==> src/rtl/buzzer_melody_ctrl_pkg.sv <==
// Shared definitions for the buzzer melody controller: FSM states, default word width and
// the duration-tick divider computation.
package buzzer_melody_ctrl_pkg;

  localparam int unsigned N_DEFAULT = 9;

  typedef enum logic [2:0] {
    IDLE,
    WAIT_NOTE,
    PLAY,
    GAP,
    DONE
  } state_e;

  // Clock cycles per duration tick, never less than one.
  function automatic int unsigned calc_tick_div(input int unsigned clk_fre,
                                                input int unsigned tick_hz);
    int unsigned div;
    div = clk_fre / tick_hz;
    return (div < 1) ? 1 : div;
  endfunction

endpackage

==> src/rtl/buzzer_melody_ctrl_tick_gen.sv <==
// Duration prescaler: counts clk cycles and flags the last cycle of each tick period.
// A synchronous restart pins the count at zero.
module buzzer_melody_ctrl_tick_gen #(
  parameter int unsigned TICK_DIV = 4
) (
  input  logic clk,
  input  logic reset_n,
  input  logic i_restart,
  output logic o_tick
);

  localparam int unsigned CW = (TICK_DIV > 1) ? $clog2(TICK_DIV) : 1;
  localparam logic [CW-1:0] CNT_LAST = CW'(TICK_DIV - 1);

  logic [CW-1:0] r_cnt;

  always_ff @(posedge clk or negedge reset_n) begin
    if (!reset_n) begin
      r_cnt <= '0;
    end else if (i_restart || (r_cnt == CNT_LAST)) begin
      r_cnt <= '0;
    end else begin
      r_cnt <= r_cnt + 1'b1;
    end
  end

  assign o_tick = (r_cnt == CNT_LAST);

endmodule

==> src/rtl/buzzer_melody_ctrl.sv <==
// Melody sequencer feeding a PWM tone generator: pulls notes over a valid/ready handshake,
// plays each for its tick length, inserts an optional silent gap and pulses done at the end.
module buzzer_melody_ctrl
  import buzzer_melody_ctrl_pkg::*;
#(
  parameter int unsigned N         = N_DEFAULT,
  parameter int unsigned CLK_FRE   = 50_000_000,
  parameter int unsigned TICK_HZ   = 1000,
  parameter int unsigned GAP_TICKS = 10
) (
  input  logic         clk,
  input  logic         reset_n,
  input  logic         start,
  input  logic         stop,
  input  logic [N-1:0] duty_cfg,
  input  logic         note_valid,
  output logic         note_ready,
  input  logic [N-1:0] note_pitch,
  input  logic [7:0]   note_len,
  input  logic         note_last,
  output logic [N-1:0] period,
  output logic [N-1:0] duty,
  output logic         key,
  output logic         busy,
  output logic         done
);

  localparam int unsigned TICK_DIV = calc_tick_div(CLK_FRE, TICK_HZ);
  localparam logic [7:0] GAP_LAST = (GAP_TICKS > 0) ? 8'(GAP_TICKS - 1) : 8'd0;

  state_e     r_state;
  logic [7:0] r_len;
  logic [7:0] r_ticks;
  logic       r_last;

  logic w_tick;
  logic w_play_end;
  logic w_gap_end;
  logic w_restart;

  assign w_play_end = (r_state == PLAY) && w_tick && (r_ticks == r_len - 8'd1);
  assign w_gap_end  = (r_state == GAP) && w_tick && (r_ticks == GAP_LAST);
  // Hold the prescaler at zero outside timed states and across the PLAY->GAP boundary.
  assign w_restart  = !((r_state == PLAY) || (r_state == GAP)) || w_play_end || w_gap_end;

  buzzer_melody_ctrl_tick_gen #(
    .TICK_DIV(TICK_DIV)
  ) u_tick_gen (
    .clk      (clk),
    .reset_n  (reset_n),
    .i_restart(w_restart),
    .o_tick   (w_tick)
  );

  always_ff @(posedge clk or negedge reset_n) begin
    if (!reset_n) begin
      r_state    <= IDLE;
      period     <= '0;
      duty       <= '0;
      key        <= 1'b1;
      note_ready <= 1'b0;
      busy       <= 1'b0;
      done       <= 1'b0;
      r_len      <= '0;
      r_ticks    <= '0;
      r_last     <= 1'b0;
    end else begin
      done <= 1'b0;
      if (stop) begin
        r_state    <= IDLE;
        period     <= '0;
        key        <= 1'b1;
        note_ready <= 1'b0;
        busy       <= 1'b0;
        r_ticks    <= '0;
      end else begin
        unique case (r_state)
          IDLE: begin
            if (start) begin
              r_state    <= WAIT_NOTE;
              duty       <= duty_cfg;
              note_ready <= 1'b1;
              busy       <= 1'b1;
              key        <= 1'b1;
            end
          end
          WAIT_NOTE: begin
            if (note_valid) begin
              r_state    <= PLAY;
              note_ready <= 1'b0;
              period     <= note_pitch;
              key        <= (note_pitch == '0);
              r_len      <= (note_len == 8'd0) ? 8'd1 : note_len;
              r_last     <= note_last;
              r_ticks    <= '0;
            end
          end
          PLAY: begin
            if (w_play_end) begin
              key     <= 1'b1;
              r_ticks <= '0;
              if (GAP_TICKS > 0) begin
                r_state <= GAP;
              end else begin
                r_state    <= r_last ? DONE : WAIT_NOTE;
                done       <= r_last;
                note_ready <= !r_last;
                period     <= r_last ? '0 : period;
              end
            end else if (w_tick) begin
              r_ticks <= r_ticks + 8'd1;
            end
          end
          GAP: begin
            if (w_gap_end) begin
              r_ticks    <= '0;
              r_state    <= r_last ? DONE : WAIT_NOTE;
              done       <= r_last;
              note_ready <= !r_last;
              period     <= r_last ? '0 : period;
            end else if (w_tick) begin
              r_ticks <= r_ticks + 8'd1;
            end
          end
          DONE: begin
            r_state <= IDLE;
            busy    <= 1'b0;
          end
          default: r_state <= IDLE;
        endcase
      end
    end
  end

endmodule
==> config.mk <==
export PLATFORM = ihp-sg13g2
export DESIGN_NAME = buzzer_melody_ctrl
export DESIGN_NICKNAME = d
export VERILOG_FILES = /design/src/rtl/buzzer_melody_ctrl_pkg.sv /design/src/rtl/buzzer_melody_ctrl_tick_gen.sv /design/src/rtl/buzzer_melody_ctrl.sv
export SDC_FILE = /design/constraint.sdc
export NUM_CORES = 1
export LEC_CHECK = 0
export BUFFER_PORTS_ARGS = -buffer_cell sg13g2_buf_4
export CORE_MARGIN = 35
export CORE_UTILIZATION = 45
export DETAILED_ROUTE_END_ITERATION = 6
export PLACE_DENSITY_LB_ADDON = 0.15
export SYNTH_ARGS = -nofsm -noshare
export SYNTH_HDL_FRONTEND = slang
export SYNTH_SLANG_ARGS = --single-unit
==> constraint.sdc <==
create_clock -name clk -period 2.06 [get_ports clk]
set_clock_uncertainty 0.2 [all_clocks]
set_input_delay 0.412 -clock clk [delete_from_list [all_inputs] [get_ports clk]]
set_output_delay 0.412 -clock clk [all_outputs]
set_load 0.005 [all_outputs]
== After elaboration in Yosys (flattened, before gate mapping) ==
Cells that the tools add are included.
Word-level totals
  register bits: 58
  output and inout port bits: 22
Cells by class
  add/subtract/negate cells: 3
  mux-type cells: 34
  reduce and logical (&&, ||, !) cells: 26
  equality and inequality tests: 12
  bitwise gates (word level): 1
Operators with widths (count)
  $mux 8: 6
  $mux 9: 4
  $pmux 8 s3: 1
  $mux 3: 6
  $pmux 9 s2: 1
  $add 16x1->16 const B: 1
  $eq 16x16->1 const B: 1
  $mux 16: 1
  $reduce_and 4->1: 4
  $ne 3x3->1 const B: 5
  $pmux 3 s4: 1
  $reduce_bool 4->1: 3
  $mux 1: 11
  $logic_not 9->1: 1
  $add 8x1->8 const B: 1
  $eq 8x4->1 const B: 1
  $eq 8x8->1: 1
  $logic_not 8->1: 1
  $sub 8x1->8 const B: 1
  $eq 3x2->1 const B: 2
  $pmux 1 s3: 2
  $reduce_and 3->1: 2
  $reduce_bool 3->1: 2
  $logic_and 1x1->1: 4
  other kinds (8): 13

== Longest topological paths before layout ==
Gate-level depths: netlist of the first run.
  depth in word-level cells: 7
  gate-level depth with buffers: 9
  depth with buffers taken out: 7

== Cells and area by module ==
From an unflattened synthesis of the first run, not the netlist that was laid out.
Second synthesis, totals
  cell total of the unflattened synthesis: 325
  area, all modules: 5780.6 um^2
By module, submodules not included
  buzzer_melody_ctrl: area an instance 4294.6 um^2, instances 1, cells an instance 242
  buzzer_melody_ctrl_tick_gen: area an instance 1486.0 um^2, instances 1, cells an instance 83

== Worst setup path after synthesis of the first run ==
OpenSTA, ideal clock, no wires.
  path kind: reg2reg
  start: reg u_tick_gen.r_cnt[0]
  end: reg u_tick_gen.r_cnt[15]
  path buffers: 0
  required time: 1.739 ns
  path slack: 0.477 ns
  stages on the path, launching flop included: 8
  data arrival time: 1.262 ns
  cells stage by stage: dfrbpq_1 -> and4_2 -> nand4_1 -> nor3_2 -> nand4_1 -> or2_1 -> xor2_1 -> nor2_2
Between the ends
  longest elaborated chain between the ends: 7
RTL lines
  start: declaration: RTL line buzzer_melody_ctrl_tick_gen.sv:15  | logic [CW-1:0] r_cnt;
  start signal: assignment: RTL line buzzer_melody_ctrl_tick_gen.sv:23  | r_cnt <= r_cnt + 1'b1;
  branches (longest 6 deep; another with $add 16x1->16)
  $mux 16 (*): RTL line buzzer_melody_ctrl_tick_gen.sv:20  | end else if (i_restart || (r_cnt == CNT_LAST)) begin
Every way passes the cells marked *.
A chain may end at the register's enable or synchronous reset.

== Worst setup path in the final report of the first run ==
  start: reg r_ticks[3]
  end: reg period[3]
Between the ends
  longest elaborated chain between the ends: 4
RTL lines
  start: declaration: RTL line buzzer_melody_ctrl.sv:33  | logic [7:0] r_ticks;
  start signal: assignment: RTL line buzzer_melody_ctrl.sv:111  | r_ticks <= r_ticks + 8'd1;
  start signal: assignment: RTL line buzzer_melody_ctrl.sv:122  | r_ticks <= r_ticks + 8'd1;
  $eq 8x4->1: RTL line buzzer_melody_ctrl.sv:42  | assign w_gap_end = (r_state == GAP) && w_tick && (r_ticks == GAP_LAST);
  $logic_and 1x1->1: RTL line buzzer_melody_ctrl.sv:42
  $ne 3x3->1 (no source line)
  $reduce_and 4->1 (no source line)
  end signal: assignment: RTL line buzzer_melody_ctrl.sv:91  | period <= note_pitch;
  end signal: assignment: RTL line buzzer_melody_ctrl.sv:108  | period <= r_last ? '0 : period;
  end signal: assignment: RTL line buzzer_melody_ctrl.sv:120  | period <= r_last ? '0 : period;
  end: declaration: RTL line buzzer_melody_ctrl.sv:21  | output logic [N-1:0] period,
No other way between the ends.

==> results of run 1 <==
[synth_stat cells, types with 2 or more instances]
cell type / n / area share
nor4_1: 4 / 0.0080
xnor2_1: 11 / 0.029
or2_1: 4 / 0.0067
a22oi_1: 2 / 0.0040
nand3_1: 22 / 0.037
a21o_1: 3 / 0.0070
or4_1: 4 / 0.011
o21ai_1: 19 / 0.032
inv_1: 24 / 0.024
nand2_1: 13 / 0.017
nor3_2: 2 / 0.0060
nand4_1: 8 / 0.016
and2_1: 7 / 0.012
mux2_1: 23 / 0.077
nand2b_1: 6 / 0.010
xor2_1: 10 / 0.027
nor2_2: 3 / 0.0060
nor3_1: 10 / 0.017
and3_1: 2 / 0.0047
a21oi_1: 19 / 0.032
nand3b_1: 2 / 0.0047
dfrbpq_1: 58 / 0.52
nor2_1: 33 / 0.044
a221oi_1: 3 / 0.0080
buf_1: 10 / 0.013
nor2b_1: 6 / 0.010
[layout make-up]
type / instances / area, um^2
fillers: 614 / 4870
flip-flops and latches: 58 / 2840
multi-input cells: 221 / 2390
repair buffers: 82 / 980
clock buffers: 17 / 392
inverters: 24 / 131
clock inverters: 6 / 32.7
[routing by layer]
metal   global-route usage  vias up
Metal5                   0        -
Metal3              0.0737       25
Metal2               0.110     1030
Metal4                   0        0
Metal1                   -     1317
[per-stage QoR]
stage          power (mW)  hold WS [ps]
2_1_floorplan        2.44          69.2
3_3_place_gp         2.80          75.7
3_5_place_dp         2.81          81.8
4_1_cts              3.74          39.2
5_1_grt              3.88          27.7
6_report             3.70          49.3
[worst register-to-register path: cells and delay by family (launching register included)]
kind            cells  stage delay (ps)
flops               1              200
compound gates      2              240
simple gates        4              630
buf+inv             3              410
[power groups by stage]
stage	registers, mW	clock network, mW	logic [mW]
CTS	2.02	0.932	0.788
global route	2.04	0.981	0.852
global placement	2.03	0	0.775
finish	2.02	0.915	0.769
floorplan	2.00	0	0.440
detailed placement	2.03	0	0.781
[cell families after synthesis]
logic type | share of synthesized area
and+or+nand+nor | 0.221
DFF | 0.522
AOI/OAI and AO/OA | 0.0850
buffers and inverters | 0.0390
muxes | 0.0767
xor gates and xnor gates | 0.0560
[flip-flops by register name, indices dropped and copies added, names as in the netlist]
signal,cells
busy,1
done,1
duty,9
key,1
note_ready,1
period,9
r_last,1
r_len,8
r_state,3
r_ticks,8
u_tick_gen.r_cnt,16
[worst min-delay path by stage]
stage	depth (start not counted)	endpoint	slack [ps]	startpoint
finish	3	period[4]	50	note_pitch[4]
global route	3	period[6]	30	note_pitch[6]
CTS	3	period[4]	40	note_pitch[4]
detailed placement	2	busy	80	busy
global placement	2	busy	80	busy
floorplan	2	busy	70	busy
==> run metrics, run 1 <==
status finished, violations left; failing checks max-fanout violations; Synth Flop Type dfrbpq_1; reg2reg start r_ticks[3]; distinct cell type count after synthesis 32; syn nets 346; fmax ~0.55 GHz; pwr/cell area between 500 and 600 nW/um^2; Slowest-stage cell, CP nor4_1; sequential share of power 0.545; GP Congestion roughly 0.50; post-DR vias/cell 5.81; share of layout cells above drive strength 1 0.191; Setup CP Type reg -> reg; Post-Syn Area between 5000 and 6000 um^2; Final Non-Filler Cells 408; Setup WS post-layout around 240 ps; worst slack at placement ~300 ps; leakage dissipation about 350 nW; die area approximately 32000 um^2; post-synthesis sequential area ratio 0.522; dpl cell area 6340 um^2; most common cell after layout, fill and taps aside dfrbpq_1; first-pass GRT wire length about 16 mm; CTS tree done; # H-tree levels 4; Ys Warns 1; end of the critical path period[3]; largest net degree at the start of global routing 17; Final setup viols 0; Post-CTS Hold Fix Bufs 0; r2r worst-path depth 9; placed insts 385; Initial Util 0.468; antenna violations before repair 0; Reg-to-Reg End period[3]; mean post-synth cell area between 15 and 20 um^2; post-layout min period roughly 1800 ps; Routed Metal2 length about 5.8 mm; clock latency on the worst-skew pair about 330 ps; Final HPWL DP around 8.4 mm; Worst Path Max Fanout 7; WL Metal3 about 4.4 mm; Residual DRC 0; flops & latches, synth 58; Initial DRC Count between 100 and 150; grt ovf 0; top sig layer Metal4; Worst setup SP type flip-flop; setup TNS 0 ps; Net Sw Frac 0.214; Post-CTS Setup Bufs 0; Worst Hold Class in -> reg; WL final between 10 and 15 mm; Chip Width around 180 um; clock sinks 58; switching power 790 uW; max-slew violations 0; Die H around 180 um; CP dominant cell by count buf_1; row cnt 28; WP data required 2060 ps; endpoint type of the worst setup path flip-flop; MaxCap Viol Count 0; Critical Path, Cell by Cell inv_1, or4_1, nor4_1, a21oi_2, nor2_2, buf_1, buf_1, nand3_1, o21ai_1; Root Driver buf_4; Final period util 0.883; vias in the first global route 2536; Tap Cells 0; commonest non-fill, non-tap cells in the layout dfrbpq_1 (58), buf_4 (54), nor2_1 (33); Final Core Density 0.581; Comb power frac 0.208; drt first pass iters 4; CTS Buf Count 17; Worst-Margin Slew 373 ps; Ant. Diodes 0; RSZ-0062 raised after global routing no; max-fanout violation count 1; Worst slew margin 0.851; peak supply drop ~13000 uV; Post-CTS Resized 0; wire length per cell roughly 25 um; cell area after layout between 6000 and 7000 um^2; core area about 12000 um^2; clk buf depth 2; Cells after Synth about 310; Nets approximately 440; P&R area growth vs syn 24.3%; Arr. time, crit path between 1500 and 2000 ps; crit-path leading delay family simple AND/OR/NAND/NOR gates; clock slew at reported path FFs approximately 30 ps; number of primary I/O pins 54; Buf/Inv on CP 3; Final Hold Violating Endpoints 0; All-Layer GR Usage 0.0450; R2R Setup Slk roughly 240 ps; Worst setup startpoint r_ticks[3]; Int Pwr ~2.9 mW; PortBufs 53; Worst path max stage delay about 250 ps; clock power share 0.247; Post-DRT Antenna Nets 0; Crit. path cell count 9; Metal4 WL about 77 um; via count between 2000 and 2500
(Power assumes the default switching activity.)
==> run 2, diff against run 1 <==
--- a/config.mk
+++ b/config.mk
@@ -10,6 +10,7 @@
 export CORE_UTILIZATION = 45
 export DETAILED_ROUTE_END_ITERATION = 6
 export PLACE_DENSITY_LB_ADDON = 0.15
+export REMOVE_ABC_BUFFERS = 1
 export SYNTH_ARGS = -nofsm -noshare
 export SYNTH_HDL_FRONTEND = slang
 export SYNTH_SLANG_ARGS = --single-unit
==> run metrics, run 2 (synthesized netlist as in run 1, its figures left out) <==
wire length per cell about 26 um; Initial DRC Count ~130; Largest regs u_tick_gen.r_cnt: 16 flops, duty: 9 flops, period: 9 flops; Post-CTS Resized 0; sequential share of power 0.545; GP Congestion ~0.49; post-DR vias/cell between 5 and 6; All-Layer GR Usage 0.0462; Final Core Density 0.580; clock sinks a little under 60; Net Sw Frac 0.213; most common cell after layout, fill and taps aside dfrbpq_1; Worst Hold Class in -> reg; WP data required 2050 ps; leakage dissipation between 300 and 400 nW; CTS Buf Count 17; Routed Metal2 length between 6 and 7 mm; Nets 434; clock slew at reported path FFs about 30 ps; Worst slew margin 0.851; number of primary I/O pins 54; switching power around 790 uW; PortBufs 53; clock power share 0.247; peak supply drop 5040 uV; Tap Cells 0; post-layout min period ~1800 ps; drt first pass iters 4; clk buf depth 2; Chip Width 180 um; Residual DRC 0; row cnt 28; Final setup viols 0; vias in the first global route 2600; die area approximately 32000 um^2; failing checks max-fanout violations; grt ovf 0; share of layout cells above drive strength 1 0.192; Die H about 180 um; setup TNS 0 ps; Initial Util 0.468; Final HPWL DP approximately 8.5 mm; Worst setup SP type flip-flop; Metal4 WL approximately 270 um; Setup CP Type reg -> reg; Int Pwr 2.91 mW; Post-CTS Setup Bufs 0; max-fanout violation count 1; status finished, violations left; Comb power frac 0.208; Worst Path Max Fanout 8; largest net degree at the start of global routing 17; Largest Register u_tick_gen.r_cnt; MaxCap Viol Count 0; fmax ~0.55 GHz; Final Hold Violating Endpoints 0; first-pass GRT wire length about 17 mm; Largest register FFs 16; max-slew violations 0; RSZ-0062 raised after global routing no; commonest non-fill, non-tap cells in the layout dfrbpq_1 (58), buf_4 (54), nor2_1 (33); Ant. Diodes 0; CTS tree done; clock latency on the worst-skew pair between 300 and 400 ps; Post-CTS Hold Fix Bufs 0; Worst-Margin Slew around 370 ps; core area approximately 12000 um^2; Final period util 0.876; antenna violations before repair 0; # H-tree levels 4; Arr. time, crit path 1800 ps; Post-DRT Antenna Nets 0; P&R area growth vs syn 24.0%; via count between 2000 and 2500; endpoint type of the worst setup path flip-flop; WL final 10.6 mm; Root Driver buf_4; WL Metal3 about 4.2 mm; pwr/cell area ~550 nW/um^2
==> run 2: changes by cell type in the layout (fill, tap and decap cells not counted) <==
cell | previous run | this run
buf_1 | 29 | 27
==> run 2: worst paths after layout <==
| check | end | from | slack, ps | depth (start not counted) |
|---|---|---|---|---|
| max reg2reg | period[2] | r_ticks[3] | 260 | 8 |
| min reg2reg | busy | busy | 90 | 2 |
| max in group asynchronous | r_len[0] | reset_n | 1030 | 3 |
| max | period[2] | r_ticks[3] | 260 | 8 |
| min in group asynchronous | key | reset_n | 70 | 1 |
| min | period[1] | note_pitch[1] | 50 | 3 |
==> run 2: final cells by class <==
class,instances,area (um^2)
Clock buffer,17,392
Clock inverter,6,32.7
Fill cell,620,4880
Inverter,24,131
Multi-Input combinational cell,221,2390
Sequential cell,58,2840
Timing Repair Buffer,80,965
==> run 2: power groups by stage <==
stage / sequential (mW) / clock [mW] / combinational (mW)
2_1_floorplan: 2.01 / 0 / 0.407
3_3_place_gp: 2.03 / 0 / 0.772
3_5_place_dp: 2.03 / 0 / 0.783
4_1_cts: 2.02 / 0.939 / 0.788
5_1_grt: 2.04 / 0.985 / 0.859
6_report: 2.01 / 0.913 / 0.768
==> run 2: per-stage QoR <==
stage          setup WS [ps]  hold slack, ps  cells  power (mW)  instance area (um^2)
6_report                 256            52.2    406        3.69                  6750
5_1_grt                 83.6            27.4    406        3.89                  6750
4_1_cts                  244            37.0    406        3.74                  6750
3_5_place_dp             258            79.8    383        2.82                  6330
3_3_place_gp             281            80.0    383        2.80                  6330
2_1_floorplan            471            69.2    303        2.42                  5360
==> run 2: worst max-delay path, cell delays in order (launching register included) <==
cell      delay [ps]
dfrbpq_1         200
inv_1            110
or4_1            210
nor4_1           250
a21oi_2          190
nor2_2           170
buf_1            190
nand3_1          110
o21ai_1           50
==> run 2: layer usage <==
layer,part of all wire,global-route usage,vias up
Metal5,0,0,-
Metal4,0.026,0,0
Metal3,0.40,0.0711,48
Metal2,0.58,0.119,1033
Metal1,-,-,1317
==> run 3, diff against run 2 <==
--- a/config.mk
+++ b/config.mk
@@ -9,8 +9,10 @@
 export CORE_MARGIN = 35
 export CORE_UTILIZATION = 45
 export DETAILED_ROUTE_END_ITERATION = 6
+export GPL_TIMING_DRIVEN = 0
 export PLACE_DENSITY_LB_ADDON = 0.15
 export REMOVE_ABC_BUFFERS = 1
+export SLEW_MARGIN = 0
 export SYNTH_ARGS = -nofsm -noshare
 export SYNTH_HDL_FRONTEND = slang
 export SYNTH_SLANG_ARGS = --single-unit
==> run metrics, run 3 (synthesized netlist as in run 1, its figures left out) <==
commonest non-fill, non-tap cells in the layout dfrbpq_1 (58), buf_4 (54), nor2_1 (33); Final setup viols 0; clock sinks 58; Worst slew margin 0.856; fmax about 0.53 GHz; share of layout cells above drive strength 1 0.195; failing checks max-fanout violations; CTS Buf Count 17; post-DR vias/cell roughly 6.0; Residual DRC 0; clock slew at reported path FFs roughly 30 ps; Root Driver buf_4; clock latency on the worst-skew pair 330 ps; Net Sw Frac 0.215; clock power share 0.248; first-pass GRT wire length between 15 and 20 mm; status finished, violations left; Worst-Margin Slew 362 ps; hold_ws 49.0 ps; leakage dissipation 351 nW; grt ovf 0; GP Congestion around 0.5; Largest register FFs 16; wire length per cell between 20 and 30 um; CTS tree done; Post-DRT Antenna Nets 0; max-slew violations 0; via count 2418; Comb power frac 0.209; WP data required ~2100 ps; # H-tree levels 4; WL final between 10 and 15 mm; vias in the first global route 2668; PortBufs 53; Worst Path Max Fanout 8; P&R area growth vs syn 24.1%; switching power 794 uW; pwr/cell area 548 nW/um^2; Initial Util 0.468; antenna violations before repair 0; Tap Cells 0; clk buf depth 2; core area 11600 um^2; Final period util 0.910; Post-CTS Setup Bufs 0; Critical Path, Cell by Cell or2_1, or4_1, nor3_2, a21oi_2, nor2_2, buf_1, buf_1, nand3_1, o21ai_1; CP dominant cell by count buf_1; Ant. Diodes 0; die area 32400 um^2; RSZ-0062 raised after global routing no; Final Hold Violating Endpoints 0; Worst setup SP type flip-flop; Slowest-stage cell, CP or4_1; row cnt 28; number of primary I/O pins 54; Largest regs u_tick_gen.r_cnt: 16 flops, duty: 9 flops, period: 9 flops; setup TNS 0 ps; Setup CP Type reg -> reg; max-fanout violation count 1; Worst Hold Class in -> reg; Die H about 180 um; Initial DRC Count between 100 and 150; drt first pass iters 4; sequential share of power 0.543; MaxCap Viol Count 0; Worst path max stage delay approximately 260 ps; Nets 433; post-layout min period 1870 ps; peak supply drop approximately 9100 uV; Largest Register u_tick_gen.r_cnt; Int Pwr around 2.9 mW; Arr. time, crit path 1870 ps; most common cell after layout, fill and taps aside dfrbpq_1; Chip Width ~180 um; Final HPWL DP between 8 and 9 mm; endpoint type of the worst setup path flip-flop; largest net degree at the start of global routing 17; All-Layer GR Usage 0.0460
run 3: layer usage:
| metal | vias up | global-route usage | wire length, um |
|---|---|---|---|
| Metal5 | - | 0 | 0 |
| Metal4 | 0 | 0 | 126 |
| Metal3 | 31 | 0.0694 | 4250 |
| Metal2 | 1072 | 0.120 | 6080 |
| Metal1 | 1315 | - | - |
run 3: cell type report:
cell class              count  area [um^2]
fillers                   608         4880
flip-flops and latches     58         2840
multi-input cells         221         2400
repair buffers             79          958
clock buffers              17          392
inverters                  24          131
clock inverters             6         32.7
run 3: timing repair:
action | CTS | global route
hold buffers | 0 | 0
setup endpoints to repair | 0 | 5
resized for setup | 0 | 1
run 3: final timing paths:
path                                       from         end  slack, ps  depth (start not counted)
max                        u_tick_gen.r_cnt[12]   period[3]        190                          9
min                               note_pitch[8]   period[8]         50                          3
max reg2reg                u_tick_gen.r_cnt[12]   period[3]        190                          9
min reg2reg                                busy        busy         80                          2
max in group asynchronous               reset_n   period[6]        900                          4
min in group asynchronous               reset_n  r_ticks[4]        220                          2
run 3: per-stage QoR:
step | instance area [um^2] | std cells | total power, mW | utilization | setup slack [ps]
floorplan | 5360 | 303 | 2.42 | - | 471
global placement | 6130 | 356 | 2.77 | 0.527 | 143
detailed placement | 6320 | 382 | 2.81 | 0.543 | 133
CTS | 6740 | 405 | 3.75 | 0.580 | 113
global route | 6750 | 405 | 3.89 | 0.580 | 13.9
finish | 6750 | 405 | 3.70 | 0.580 | 186
run 3: critical path: cells and delay by family, from the launching register on:
kind | cells | cell delay, ps
and+or+nand+nor | 5 | 770
AOI/OAI and AO/OA | 2 | 220
DFF | 1 | 200
buffers and inverters | 2 | 360
run 3: power by group through the flow:
stage / Combinational [mW] / Sequential [mW] / Clock (mW)
finish: 0.775 / 2.01 / 0.917
global route: 0.870 / 2.04 / 0.989
CTS: 0.794 / 2.01 / 0.941
detailed placement: 0.789 / 2.03 / 0
global placement: 0.721 / 2.04 / 0
floorplan: 0.407 / 2.01 / 0
